==> src/rtl/uart_tx_pkg.sv <==
// Shared types and constants for the UART transmitter.
// The state names match the receiver's FSM so the two read alike in waveforms.
package uart_tx_pkg;

  typedef enum logic [2:0] {
    IDLE,
    START,
    DATA,
    PARITY,
    STOP
  } tx_states_e;

  localparam int PARITY_NONE = 0;
  localparam int PARITY_ODD  = 1;
  localparam int PARITY_EVEN = 2;

endpackage

==> src/rtl/uart_baud_gen.sv <==
// Bit-period timer: bit_tick marks the last clock of every bit while enabled.
// Kept free of transmitter specifics so a receiver can reuse it.
module uart_baud_gen #(
  parameter int CLK_FREQ  = 100_000_000,
  parameter int BAUD_RATE = 115200
) (
  input  logic clk,
  input  logic rst,
  input  logic en,
  output logic bit_tick
);

  localparam int BIT_CYCLES = CLK_FREQ / BAUD_RATE;
  localparam int CNT_W      = (BIT_CYCLES < 2) ? 1 : $clog2(BIT_CYCLES);
  localparam logic [CNT_W-1:0] LAST = CNT_W'(BIT_CYCLES - 1);

  if (BIT_CYCLES < 2) begin : g_rate_check
    $error("uart_baud_gen: CLK_FREQ/BAUD_RATE must be at least 2");
  end

  logic [CNT_W-1:0] cnt;

  // Held at zero while disabled, so the first bit after enable is full length.
  always_ff @(posedge clk) begin
    if (rst || !en) begin
      cnt <= '0;
    end else if (cnt == LAST) begin
      cnt <= '0;
    end else begin
      cnt <= cnt + CNT_W'(1);
    end
  end

  assign bit_tick = en && (cnt == LAST);

endmodule

==> src/rtl/uart_tx.sv <==
// UART transmitter: valid/ready word intake, LSB-first framing with optional
// parity and one or two stop bits, registered serial output.
module uart_tx
  import uart_tx_pkg::*;
#(
  parameter int CLK_FREQ   = 100_000_000,
  parameter int BAUD_RATE  = 115200,
  parameter int DATA_WIDTH = 8,
  parameter int PARITY     = 0,
  parameter int STOP_BITS  = 1
) (
  input  logic                  clk,
  input  logic                  rst,
  input  logic [DATA_WIDTH-1:0] data_i,
  input  logic                  valid_i,
  output logic                  ready_o,
  output logic                  tx_o,
  output logic                  busy_o,
  output logic                  done_o
);

  localparam int BCNT_W = $clog2(DATA_WIDTH + 1);
  localparam logic [BCNT_W-1:0] LAST_DATA = BCNT_W'(DATA_WIDTH - 1);
  localparam logic [BCNT_W-1:0] LAST_STOP = BCNT_W'(STOP_BITS - 1);

  if (DATA_WIDTH < 5 || DATA_WIDTH > 9) begin : g_width_check
    $error("uart_tx: DATA_WIDTH must be 5..9");
  end
  if (PARITY < PARITY_NONE || PARITY > PARITY_EVEN) begin : g_parity_check
    $error("uart_tx: PARITY must be 0, 1 or 2");
  end
  if (STOP_BITS < 1 || STOP_BITS > 2) begin : g_stop_check
    $error("uart_tx: STOP_BITS must be 1 or 2");
  end

  tx_states_e            state;
  logic [DATA_WIDTH-1:0] shreg;
  logic [BCNT_W-1:0]     bit_cnt;
  logic                  parity_bit;
  logic                  bit_tick;

  uart_baud_gen #(
    .CLK_FREQ (CLK_FREQ),
    .BAUD_RATE(BAUD_RATE)
  ) u_baud_gen (
    .clk     (clk),
    .rst     (rst),
    .en      (state != IDLE),
    .bit_tick(bit_tick)
  );

  // NOTE: tx_o is loaded with the level of the state being entered, in the
  // same non-blocking update as the state, so the pin is a flop output and
  // changes on exactly the edge the state does.
  always_ff @(posedge clk) begin
    if (rst) begin
      state      <= IDLE;
      tx_o       <= 1'b1;
      shreg      <= '0;
      bit_cnt    <= '0;
      parity_bit <= 1'b0;
    end else begin
      case (state)
        IDLE: begin
          if (valid_i) begin
            state      <= START;
            shreg      <= data_i;
            parity_bit <= (PARITY == PARITY_ODD) ? ~^data_i : ^data_i;
            tx_o       <= 1'b0;
          end
        end
        START: begin
          if (bit_tick) begin
            state   <= DATA;
            bit_cnt <= '0;
            tx_o    <= shreg[0];
          end
        end
        DATA: begin
          if (bit_tick) begin
            if (bit_cnt == LAST_DATA) begin
              bit_cnt <= '0;
              if (PARITY != PARITY_NONE) begin
                state <= uart_tx_pkg::PARITY;
                tx_o  <= parity_bit;
              end else begin
                state <= STOP;
                tx_o  <= 1'b1;
              end
            end else begin
              bit_cnt <= bit_cnt + BCNT_W'(1);
              shreg   <= shreg >> 1;
              tx_o    <= shreg[1];
            end
          end
        end
        uart_tx_pkg::PARITY: begin
          if (bit_tick) begin
            state   <= STOP;
            bit_cnt <= '0;
            tx_o    <= 1'b1;
          end
        end
        STOP: begin
          if (bit_tick) begin
            if (bit_cnt == LAST_STOP) begin
              state   <= IDLE;
              bit_cnt <= '0;
            end else begin
              bit_cnt <= bit_cnt + BCNT_W'(1);
            end
            tx_o <= 1'b1;
          end
        end
        default: begin
          state <= IDLE;
          tx_o  <= 1'b1;
        end
      endcase
    end
  end

  assign ready_o = (state == IDLE);
  assign busy_o  = (state != IDLE);
  // Decoded from flops only; high during the final clock of the last stop bit.
  assign done_o  = (state == STOP) && bit_tick && (bit_cnt == LAST_STOP);

endmodule

==> config.mk <==
export PLATFORM = ihp-sg13g2
export DESIGN_NAME = uart_tx
export DESIGN_NICKNAME = d
export VERILOG_FILES = /design/src/rtl/uart_tx_pkg.sv /design/src/rtl/uart_baud_gen.sv /design/src/rtl/uart_tx.sv
export SDC_FILE = /design/constraint.sdc
export NUM_CORES = 1
export LEC_CHECK = 0
export ABC_AREA = 1
export BUFFER_PORTS_ARGS = -buffer_cell sg13g2_buf_2
export CORE_MARGIN = 30
export CORE_UTILIZATION = 40
export CTS_BUF_LIST = sg13g2_buf_4
export CTS_CLUSTER_DIAMETER = 200
export DETAILED_ROUTE_END_ITERATION = 12
export GPL_TIMING_DRIVEN = 1
export HOLD_SLACK_MARGIN = 0.1
export PLACE_DENSITY = 0.62
export SETUP_SLACK_MARGIN = 0.3
export SYNTH_ARGS = -nofsm -noshare
export SYNTH_HDL_FRONTEND = slang
export SYNTH_SLANG_ARGS = --single-unit
==> constraint.sdc <==
create_clock -name clk -period 1.25 [get_ports clk]
set_clock_uncertainty 0.05 [all_clocks]
set_input_delay 0.125 -clock clk [delete_from_list [all_inputs] [get_ports clk]]
set_output_delay 0.125 -clock clk [all_outputs]
set_load 0.01 [all_outputs]
* Yosys cells after proc, flatten, opt, wreduce, memory -nomap -nowiden
Index checks and enable logic that the tools add are counted.
** Storage, ports and cells
- Bits of input ports :: 11
- Register bits after elaboration :: 26
- Word-level logic and storage cells :: 64
- Output and inout bits :: 4
** Operators by class
- Multiplexer cells :: 24
- Add/subtract/negate cells :: 2
- Reductions and logical operators :: 17
- Eq/ne operators :: 16
** Operators with widths (number)
- $mux 8 :: 3
- $mux 3 :: 7
- $mux 4 :: 5
- $ne 2x2->1 const B :: 8
- $pmux 8 s2 :: 1
- $pmux 3 s5 :: 1
- $pmux 4 s3 :: 1
- $reduce_and 4->1 :: 3
- $add 10x1->10 const B :: 1
- $eq 10x10->1 const B :: 1
- $reduce_and 7->1 :: 1
- $eq 3x2->1 const B :: 2
- $reduce_bool 3->1 :: 2
- $reduce_or 2->1 :: 3
- $mux 1 :: 5
- $add 4x1->4 const B :: 1
- $eq 4x3->1 const B :: 1
- $logic_not 4->1 :: 1
- $ne 2x1->1 const B :: 2
- $pmux 1 s4 :: 1
- $eq 3x1->1 const B :: 1
- $eq 3x3->1 const B :: 1
- $logic_and 1x1->1 :: 3
- $logic_not 3->1 :: 1
- other kinds (3) :: 3

* Logic depth before layout (Yosys ltp)
Gate-level depths: netlist (run 1).
- Word-level depth :: 4
- Mapped depth :: 11
- Depth with buffers taken out :: 11

* Hierarchy
Synthesis (run 1) repeated with hierarchy kept, for this count alone.
** Unflattened totals
- Cell total of the unflattened synthesis :: 192
- Area total of the unflattened synthesis :: 2723.4 um^2
** By module, submodules not included
- uart_tx :: cells an instance 137, seq. area each 783.8 um^2, area an instance 1845.2 um^2, instances 1
- uart_baud_gen :: cells an instance 55, seq. area each 489.9 um^2, area an instance 878.2 um^2, instances 1

* Worst setup path after synthesis (run 1)
OpenSTA, ideal clock, no wires.
- Path kind :: register to register
- From :: reg state[2]
- To :: reg shreg[1]
- Library setup time :: 127 ps
- Arrival :: 845 ps
- Clock period less this slack :: 1022 ps
- Stages on the path, launching flop included :: 9
- Data required time :: 1073 ps
- Path slack :: 228 ps
- Buffers on the path :: 1
- Path through :: dfrbpq_1 > nor2_2 > nand2_2 > buf_8 > o21ai_1 > nand2_2 > inv_4 > nor2_1 > nor3_2
** Between the ends
- Word-level cells in the longest chain between the ends :: 4
- Elaborated cells on any way between the ends :: 10
- Those cells by class :: 4 x eq/ne; 1 x mux; 5 x reduce/logical
** RTL lines
- start, declared :: line uart_tx.sv:36 : tx_states_e state;
- start signal, assigned :: line uart_tx.sv:84 : state <= uart_tx_pkg::PARITY;
- $reduce_bool 3->1 :: line uart_tx.sv:48 : .en (state != IDLE),
- $logic_and 1x1->1 :: line uart_baud_gen.sv:34 : assign bit_tick = en && (cnt == LAST);
- $ne 2x2->1 (no source line)
- $reduce_and 4->1 (no source line)
- end signal, assigned :: line uart_tx.sv:67 : shreg <= data_i;
- end signal, assigned :: line uart_tx.sv:92 : shreg <= shreg >> 1;
- end, declared :: line uart_tx.sv:37 : logic [DATA_WIDTH-1:0] shreg;
Parallel ways exist; a longest one is shown, timed or not.
A chain may end at the register's enable or synchronous reset.

* Worst setup path in the final report (run 1)
- From :: reg u_baud_gen.cnt[1]
- To :: reg shreg[4]
** Between the ends
- Word-level cells in the longest chain between the ends :: 4
** RTL lines
- start, declared :: line uart_baud_gen.sv:21 : logic [CNT_W-1:0] cnt;
- start signal, assigned :: line uart_baud_gen.sv:30 : cnt <= cnt + CNT_W'(1);
- $eq 10x10->1 :: line uart_baud_gen.sv:34
- $logic_and 1x1->1 :: line uart_baud_gen.sv:34
- $ne 2x2->1 (no source line)
- $reduce_and 4->1 (no source line)
No other way between the ends.

==> results of run 1 <==
cell usage after synthesis, drive strengths merged:
master,n,share of area [%]
nand3,8,2.7
a21oi,11,3.7
buf,2,1.1
nor2,38,10
and2,1,0.33
tiehi,1,0.27
nor4,1,0.80
dfrbpq,26,47
nand2,37,11
o21ai,5,1.7
nand4,1,0.40
nor3,24,10
nand2b,1,0.33
inv,22,4.9
nor2b,1,0.33
mux2,7,5.1
sequential cells by signal, indices dropped and copies added, names as in the netlist:
| register | cells |
|---|---|
| shreg | 8 |
| tx_o | 1 |
| state | 3 |
| bit_cnt | 4 |
| u_baud_gen.cnt | 10 |
area by class of cell:
class	instances	share of cell area, %
Sequential cell	26	34.5
Multi-Input combinational cell	135	37.6
Timing Repair Buffer	70	16.2
Clock inverter	3	0.435
Inverter	22	4.30
Clock buffer	5	1.93
Tie cell	26	5.02
cells by family after synthesis:
kind of cell,Yosys count
other cells,1
flops,26
mux,7
compound gates,16
simple gates,112
buf+inv,24
how the worst max path moves through the flow:
stage	start	end	slack [ns]	depth (start not counted)
after global routing	u_baud_gen.cnt[0]	state[2]	0.04	9
after global placement	u_baud_gen.cnt[5]	shreg[6]	0.12	9
after floorplan	state[2]	shreg[1]	0.25	8
final	u_baud_gen.cnt[1]	shreg[4]	0.15	10
after detailed placement	u_baud_gen.cnt[5]	shreg[1]	0.11	9
after CTS	u_baud_gen.cnt[0]	done_o	0.15	5
stage by stage:
stage | instances | total power, mW | utilization (%) | cell area [um2] | hold WS [ns]
after floorplan | 211 | 2.13 | - | 2910 | 0.131
after global placement | 226 | 2.35 | 46.6 | 3040 | 0.225
after detailed placement | 226 | 2.35 | 46.6 | 3040 | 0.231
after global routing | 287 | 3.29 | 57.6 | 3760 | 0.161
final | 287 | 3.11 | 57.6 | 3760 | 0.146
after CTS | 281 | 3.02 | 56.2 | 3660 | 0.135
timing repair:
action / 4_1_cts / 5_1_grt
pin swaps: 22 / 20
setup buffers: 45 / 6
hold buffers: 2 / 0
hold endpoints to repair: 6 / 0
cloned: 0 / 0
resized for setup: 45 / 12
endpoints found under the setup margin: 26 / 28
critical path, cell delays in order (launching register included):
cell and delay (ns):
dfrbpq_2 0.19, nand2_2 0.08, nor3_2 0.12, buf_1 0.10, nand2_2 0.06, nand2_1 0.05, nand2_2 0.07, buf_8 0.10
buf_1 0.07, nor2_2 0.06, nor3_2 0.04
metal layers:
metal,up-vias,wire [um]
Metal5,-,0
Metal4,0,222
Metal3,39,2080
Metal2,568,3010
Metal1,797,-
power groups by stage:
stage	logic, mW	clock network (mW)	registers [mW]
floorplan	0.709	0	1.42
global placement	0.912	0	1.44
detailed placement	0.915	0	1.44
CTS	1.24	0.355	1.42
global route	1.48	0.384	1.43
finish	1.34	0.344	1.42
==> run metrics, run 1 <==
outcome finished, final reports clean; fmax 905 MHz; most common cell after layout, fill and taps aside buf_1; Final Hold Viols 0; final-stage net count roughly 300; combinational cell fraction of total power 43.2%; RSZ-0062 raised after global routing true; tap cell count 0; total CTS buffers 5; critical-path maximum fanout 8; worst hold path type in2reg; grt Metal2 use 9.35%; worst-skew pair later-pin latency 0.20 ns; Initial Utilization a little over two fifths; max-fanout violation count 0; Post-route DRC 0; GR Util Metal3 5.74%; main combinational cell family by area after synthesis simple AND/OR/NAND/NOR gates; root buf cell buf_4; final period utilization around 90%; gr busiest metal Metal2; Crit. End Element register; Sw Share 32.1%; simple-gate share of the synthesized area 36.5%; area fraction in compound gates after synthesis under 10%; 1st-iter DRT viols 91; Final ANT Viol Nets 0; Clock H-tree levels 2; diode count 0; global-route wire length before repair 8370 um; crit start category register; Metal4 Track Usage GR less than 1%; Chip Width 143 um; CTS Sinks 26; CTS max path bufs 2; PwrDens 828 mW/mm2; Die H 143 um; register area 0.00130 mm2; PortBufs 14; Seq pwr share between 40 and 50%; Reg2Reg Depth 10; share of cells above drive strength 1 between 30 and 40%; clock power share 11.1%; CTS tree built; Mapped Cells 186; Worst Hold End state[2]; xor-xnor portion of the synthesized cell area 0%; Cell Area, Synth 0.00273 mm2; initial antenna violation count 0; min Tclk post-route approximately 1.1 ns; Final Max Slew Viols 0; synth unique cells 22; hold path depth 4; dpl hpwl 3450 um; Worst-path clk slew 0.05 ns; routability cong. ~0.47; WS Path Type reg2reg; CP Data Arrival Time 1.13 ns; Setup violations, final 0; Ports 15; via count 1404; Overall Global Routing Usage 3.69%; end of the worst register-to-register path shreg[4]; YS warnings 1; Lkg Pwr around 190 nW; Critical Path RT 1.28 ns; final worst setup slack 0.145 ns; multiplexer share of the synthesized area 5.12%; commonest cells after routing, fill and taps aside buf_1 (47), nor2_1 (26), tiehi (26); core area 0.00652 mm2; largest net degree at the start of global routing 9; area grow syn2layout 37.7%; number of max-cap violations 0; Relative slew margins 91.6%; DR vias/cell between 4 and 5; Mean Syn Cell Area ~15 um2; FF-to-FF Start u_baud_gen.cnt[1]; pre-CTS worst setup slack around 0.11 ns; die area 0.0203 mm2; grt ovf 0; P_int roughly 2.1 mW; WL/cell approximately 18 um; Yosys reg bits 26; area of the multi-input gates ~0.0014 mm2; Fillers approximately 370; Worst Tran Pin Value 0.210 ns; final wirelength ~5300 um; drt pass-1 iters 4; Worst VDD drop 16500 uV; worst hold start rst; register-to-register setup slack 0.15 ns; # rows 21; Final TNS setup 0 ns; vias in the first global route 1407; Psw roughly 1 mW; register area share after synthesis 46.7%
Power figures use the tool's default switching activity.
==> run 2, diff against run 1 <==
--- a/config.mk
+++ b/config.mk
@@ -9,7 +9,6 @@
 export BUFFER_PORTS_ARGS = -buffer_cell sg13g2_buf_2
 export CORE_MARGIN = 30
 export CORE_UTILIZATION = 40
-export CTS_BUF_LIST = sg13g2_buf_4
 export CTS_CLUSTER_DIAMETER = 200
 export DETAILED_ROUTE_END_ITERATION = 12
 export GPL_TIMING_DRIVEN = 1
==> run 2 against run 1 <==
Sequential share of layout area rose by 0.37 points. Via count shrank 1.2%. Register-to-register slack got worse by 0.02 ns. First-iteration DRC count decreased by 20%. Power is 0.46% higher. Fmax is 1.6% lower. Cell count down 1.0%. Die area unchanged. Utilization shrank 0.70 points. Sequential power is essentially flat. Critical path depth is the same.
==> run metrics, run 2 (same netlist as run 1, synthesis figures left out) <==
outcome finished, final reports clean; worst hold start rst; die area 0.0203 mm2; PortBufs 14; via count 1387; Worst Tran Pin Value 0.226 ns; Final ANT Viol Nets 0; tap cell count 0; worst-skew pair later-pin latency 0.20 ns; FF-to-FF Start state[2]; Initial Utilization a little over two fifths; Post-route DRC 0; wl on Metal2 around 3000 um; root buf cell buf_4; area of the multi-input gates roughly 0.0014 mm2; # rows 21; WL/cell 18.4 um; Final Max Slew Viols 0; Worst VDD drop around 17000 uV; end of the worst register-to-register path state[1]; Biggest register u_baud_gen.cnt; max FFs per register 10; grt ovf 0; final core utilization 56.9%; Final TNS setup 0 ns; number of max-cap violations 0; Setup violations, final 0; placed cell count 226; area grow syn2layout 36.1%; CTS max path bufs 2; final wirelength 5230 um; hold path depth 4; 1st-iter DRT viols 73; Ports 15; RSZ-0062 raised after global routing true; share of cells above drive strength 1 35.9%; commonest cells after routing, fill and taps aside buf_1 (44), nor2_1 (27), tiehi (26); Critical Path RT 1.28 ns; global-route wire length before repair slightly above 8000 um; WL Metal3 2100 um; Fillers 380; final period utilization between 80% and 90%; Die H 143 um; vias in the first global route 1394; largest net degree at the start of global routing 9; critical-path maximum fanout 4; initial antenna violation count 0; Largest regs u_baud_gen.cnt (10), shreg (8), bit_cnt (4); routability cong. roughly 0.47; fmax 891 MHz; most common cell after layout, fill and taps aside buf_1; Final Non-Filler Cells 284; min Tclk post-route 1.12 ns; Lkg Pwr 190 nW; Overall Global Routing Usage about 3.7%; diode count 0; Worst Hold End state[2]; Chip Width 143 um; Crit. End Element register; worst hold path type in2reg; WS Path Type reg2reg; final-stage net count 294; max-fanout violation count 0; Worst-path clk slew 0.05 ns; total CTS buffers 5; DR vias/cell 4.88; Clock H-tree levels 2; CTS Sinks 26; PwrDens 842 mW/mm2; crit start category register; Reg2Reg Depth 10; CTS tree built; CP Data Arrival Time 1.16 ns; Relative slew margins 91.0%; Final Hold Viols 0; core area 0.00652 mm2; dpl hpwl 3450 um; register-to-register setup slack roughly 0.13 ns; Metal4 WL post-DR approximately 170 um; drt pass-1 iters 4; register area 0.00129 mm2
run 2: power breakdown:
| part | switching, mW | internal [mW] |
|---|---|---|
| registers | 0.0677 | 1.36 |
| clock network | 0.193 | 0.162 |
| logic | 0.744 | 0.600 |
run 2: layer usage:
layer / global-route usage [%] / share of wire, %
Metal2: 9.21 / 57
Metal3: 5.76 / 40
Metal4: 0.0681 / 3.2
Metal5: 0 / 0
run 2: how the worst max path moves through the flow:
stage	end	from	slack (ns)	cells after the start
finish	state[1]	state[2]	0.13	10
global route	state[1]	state[2]	0.04	10
CTS	done_o	u_baud_gen.cnt[0]	0.15	5
detailed placement	shreg[1]	u_baud_gen.cnt[5]	0.11	9
global placement	shreg[6]	u_baud_gen.cnt[5]	0.12	9
floorplan	shreg[1]	state[2]	0.25	8
run 2: what timing repair did:
action / in CTS / in global routing
hold endpoints to repair: 6 / 0
pin swaps: 21 / 15
endpoints found under the setup margin: 26 / 28
cloned: 0 / 0
setup buffers: 44 / 4
hold buffers: 2 / 0
resized for setup: 43 / 10
run 2: area by class of cell:
type / count / share of cell area, %
Tie cell: 26 / 5.09
Clock inverter: 2 / 0.293
Inverter: 22 / 4.21
Multi-Input combinational cell: 135 / 37.9
Timing Repair Buffer: 67 / 15.5
Clock buffer: 6 / 2.15
Sequential cell: 26 / 34.9
run 2: stage by stage:
| stage | power, mW | cell area (um2) | hold WS, ns | setup WS, ns |
|---|---|---|---|---|
| finish | 3.13 | 3710 | 0.143 | 0.127 |
| global route | 3.29 | 3710 | 0.154 | 0.0447 |
| CTS | 3.02 | 3640 | 0.135 | 0.150 |
| detailed placement | 2.35 | 3040 | 0.231 | 0.109 |
| global placement | 2.35 | 3040 | 0.225 | 0.122 |
| floorplan | 2.13 | 2910 | 0.131 | 0.252 |
run 2: critical path, stage by stage (launching register included):
cell      delay (ns)
dfrbpq_2        0.20
nor2_2          0.10
nand2_2         0.11
buf_1           0.09
nand3_1         0.06
buf_2           0.09
nand2_2         0.07
buf_1           0.08
nand3_1         0.04
nand2_1         0.05
nor2b_1         0.06
==> run 3, diff against run 2 <==
--- a/config.mk
+++ b/config.mk
@@ -9,6 +9,7 @@
 export BUFFER_PORTS_ARGS = -buffer_cell sg13g2_buf_2
 export CORE_MARGIN = 30
 export CORE_UTILIZATION = 40
+export CTS_BUF_LIST = sg13g2_buf_8
 export CTS_CLUSTER_DIAMETER = 200
 export DETAILED_ROUTE_END_ITERATION = 12
 export GPL_TIMING_DRIVEN = 1
==> run 3 against run 2 <==
Routed wire length is 4.2% lower. Critical endpoint unchanged. Critical path depth is 1 lower. Sequential cell count stayed put. Hold slack worse by 0.018 ns. Combinational power is 4% lower. Largest power group unchanged. Sequential share of layout area is 0.22 points lower. Register-to-register slack better by 0.02 ns. Clock power is 45% higher. Non-clock buffer count is 4 lower. Sequential power hardly changed.
==> run metrics, run 3 (same netlist as run 1, synthesis figures left out) <==
outcome finished, final reports clean; diode count 0; CTS tree built; final wirelength 5010 um; via count approximately 1400; Critical Path RT 1.22 ns; global-route wire length before repair 7760 um; Metal4 Track Usage GR 0.0908%; worst-skew pair later-pin latency 0.15 ns; DR vias/cell approximately 5; max-fanout violation count 0; Crit. End Element register; Clock H-tree levels 2; final-stage net count 290; Final Hold Viols 0; total CTS buffers 5; share of cells above drive strength 1 about 37%; fmax between 900 and 1000 MHz; Die H approximately 140 um; RSZ-0062 raised after global routing true; Final TNS setup 0 ns; tap cell count 0; root buf cell buf_8; Initial Utilization 41.9%; Worst-path clk slew 0.03 ns; dpl hpwl 3450 um; Chip Width 143 um; CTS max path bufs 2; area grow syn2layout 36.5%; overall power 3.24 mW; crit start category register; largest net degree at the start of global routing 9; PwrDens 869 mW/mm2; 1st-iter DRT viols between 40 and 50; hold_buf cts 0; WS Path Type reg2reg; core area approximately 0.0065 mm2; die area just over 0.02 mm2; Worst Tran Pin Value 0.206 ns; GR Util Metal3 5.41%; vias in the first global route 1340; CP Data Arrival Time 1.08 ns; Biggest register u_baud_gen.cnt; Setup violations, final 0; Relative slew margins 91.8%; Largest regs u_baud_gen.cnt (10), shreg (8), bit_cnt (4); number of max-cap violations 0; drt pass-1 iters 4; initial antenna violation count 0; critical-path maximum fanout 6; PortBufs 14; Final ANT Viol Nets 0; max FFs per register 10; WL/cell 17.9 um; # rows 21; Post-route DRC 0; min Tclk post-route between 1 and 1.5 ns; most common cell after layout, fill and taps aside buf_1; commonest cells after routing, fill and taps aside buf_1 (43), tiehi (26), nor2_1 (25); final period utilization approximately nine tenths; Ports 15; CTS Sinks 26; gr busiest metal Metal2; routability cong. 0.474; Lkg Pwr 190 nW; Overall Global Routing Usage 3.40%; grt ovf 0; final instance area 0.00372 mm2; Cell Area, Placed 0.00304 mm2; grt Metal2 use under 10%; worst hold path type in2reg; Worst VDD drop 24800 uV; Final Max Slew Viols 0
==> run 3: final cells by class <==
| type | count | area (um2) |
|---|---|---|
| fillers | 378 | 2790 |
| repair buffers | 63 | 513 |
| multi-input cells | 135 | 1440 |
| clock buffers | 5 | 118 |
| clock inverters | 3 | 16.3 |
| flip-flops and latches | 26 | 1290 |
| tie cells | 26 | 189 |
| inverters | 22 | 158 |
==> run 3: through the flow <==
| stage | util (%) | setup slack (ns) | cells | hold slack (ns) |
|---|---|---|---|---|
| 6_report | 57.1 | 0.149 | 280 | 0.125 |
| 3_5_place_dp | 46.6 | 0.109 | 226 | 0.231 |
| 2_1_floorplan | - | 0.252 | 211 | 0.131 |
| 3_3_place_gp | 46.6 | 0.122 | 226 | 0.225 |
| 4_1_cts | 53.6 | 0.203 | 265 | 0.116 |
| 5_1_grt | 57.1 | 0.0791 | 280 | 0.121 |
==> run 3: path summary, 6_finish.rpt <==
path / start / to / slack (ns) / depth (start not counted)
setup / recovery: state[1] / state[1] / 0.15 / 9
setup reg to reg: state[1] / state[1] / 0.15 / 9
hold reg to reg: shreg[7] / shreg[7] / 0.25 / 2
hold / removal: data_i[7] / shreg[7] / 0.12 / 3
==> run 3: power by group <==
group	switching (mW)	total (mW)	internal, mW
registers	0.0672	1.43	1.36
clock network	0.213	0.516	0.303
logic	0.722	1.29	0.568
==> run 3: critical path, cell delays in order (launching register included) <==
cell,delay [ns]
dfrbpq_2,0.21
inv_2,0.07
nand2_2,0.07
buf_1,0.08
nand3_1,0.10
buf_4,0.12
nand2_2,0.05
nand2_2,0.08
nand2_1,0.05
nor2b_1,0.09
==> run 3: layer usage <==
layer	vias up	part of all wire [%]	wire length, um
Metal5	-	0	0
Metal1	787	-	-
Metal3	24	41	2080
Metal4	0	2.4	120
Metal2	574	56	2810
==> run 3: repair_timing <==
item                                    4_1_cts  5_1_grt
setup buffers                                31       15
endpoints found under the setup margin       26       27
pin swaps                                    14       13
resized for setup                            23       30
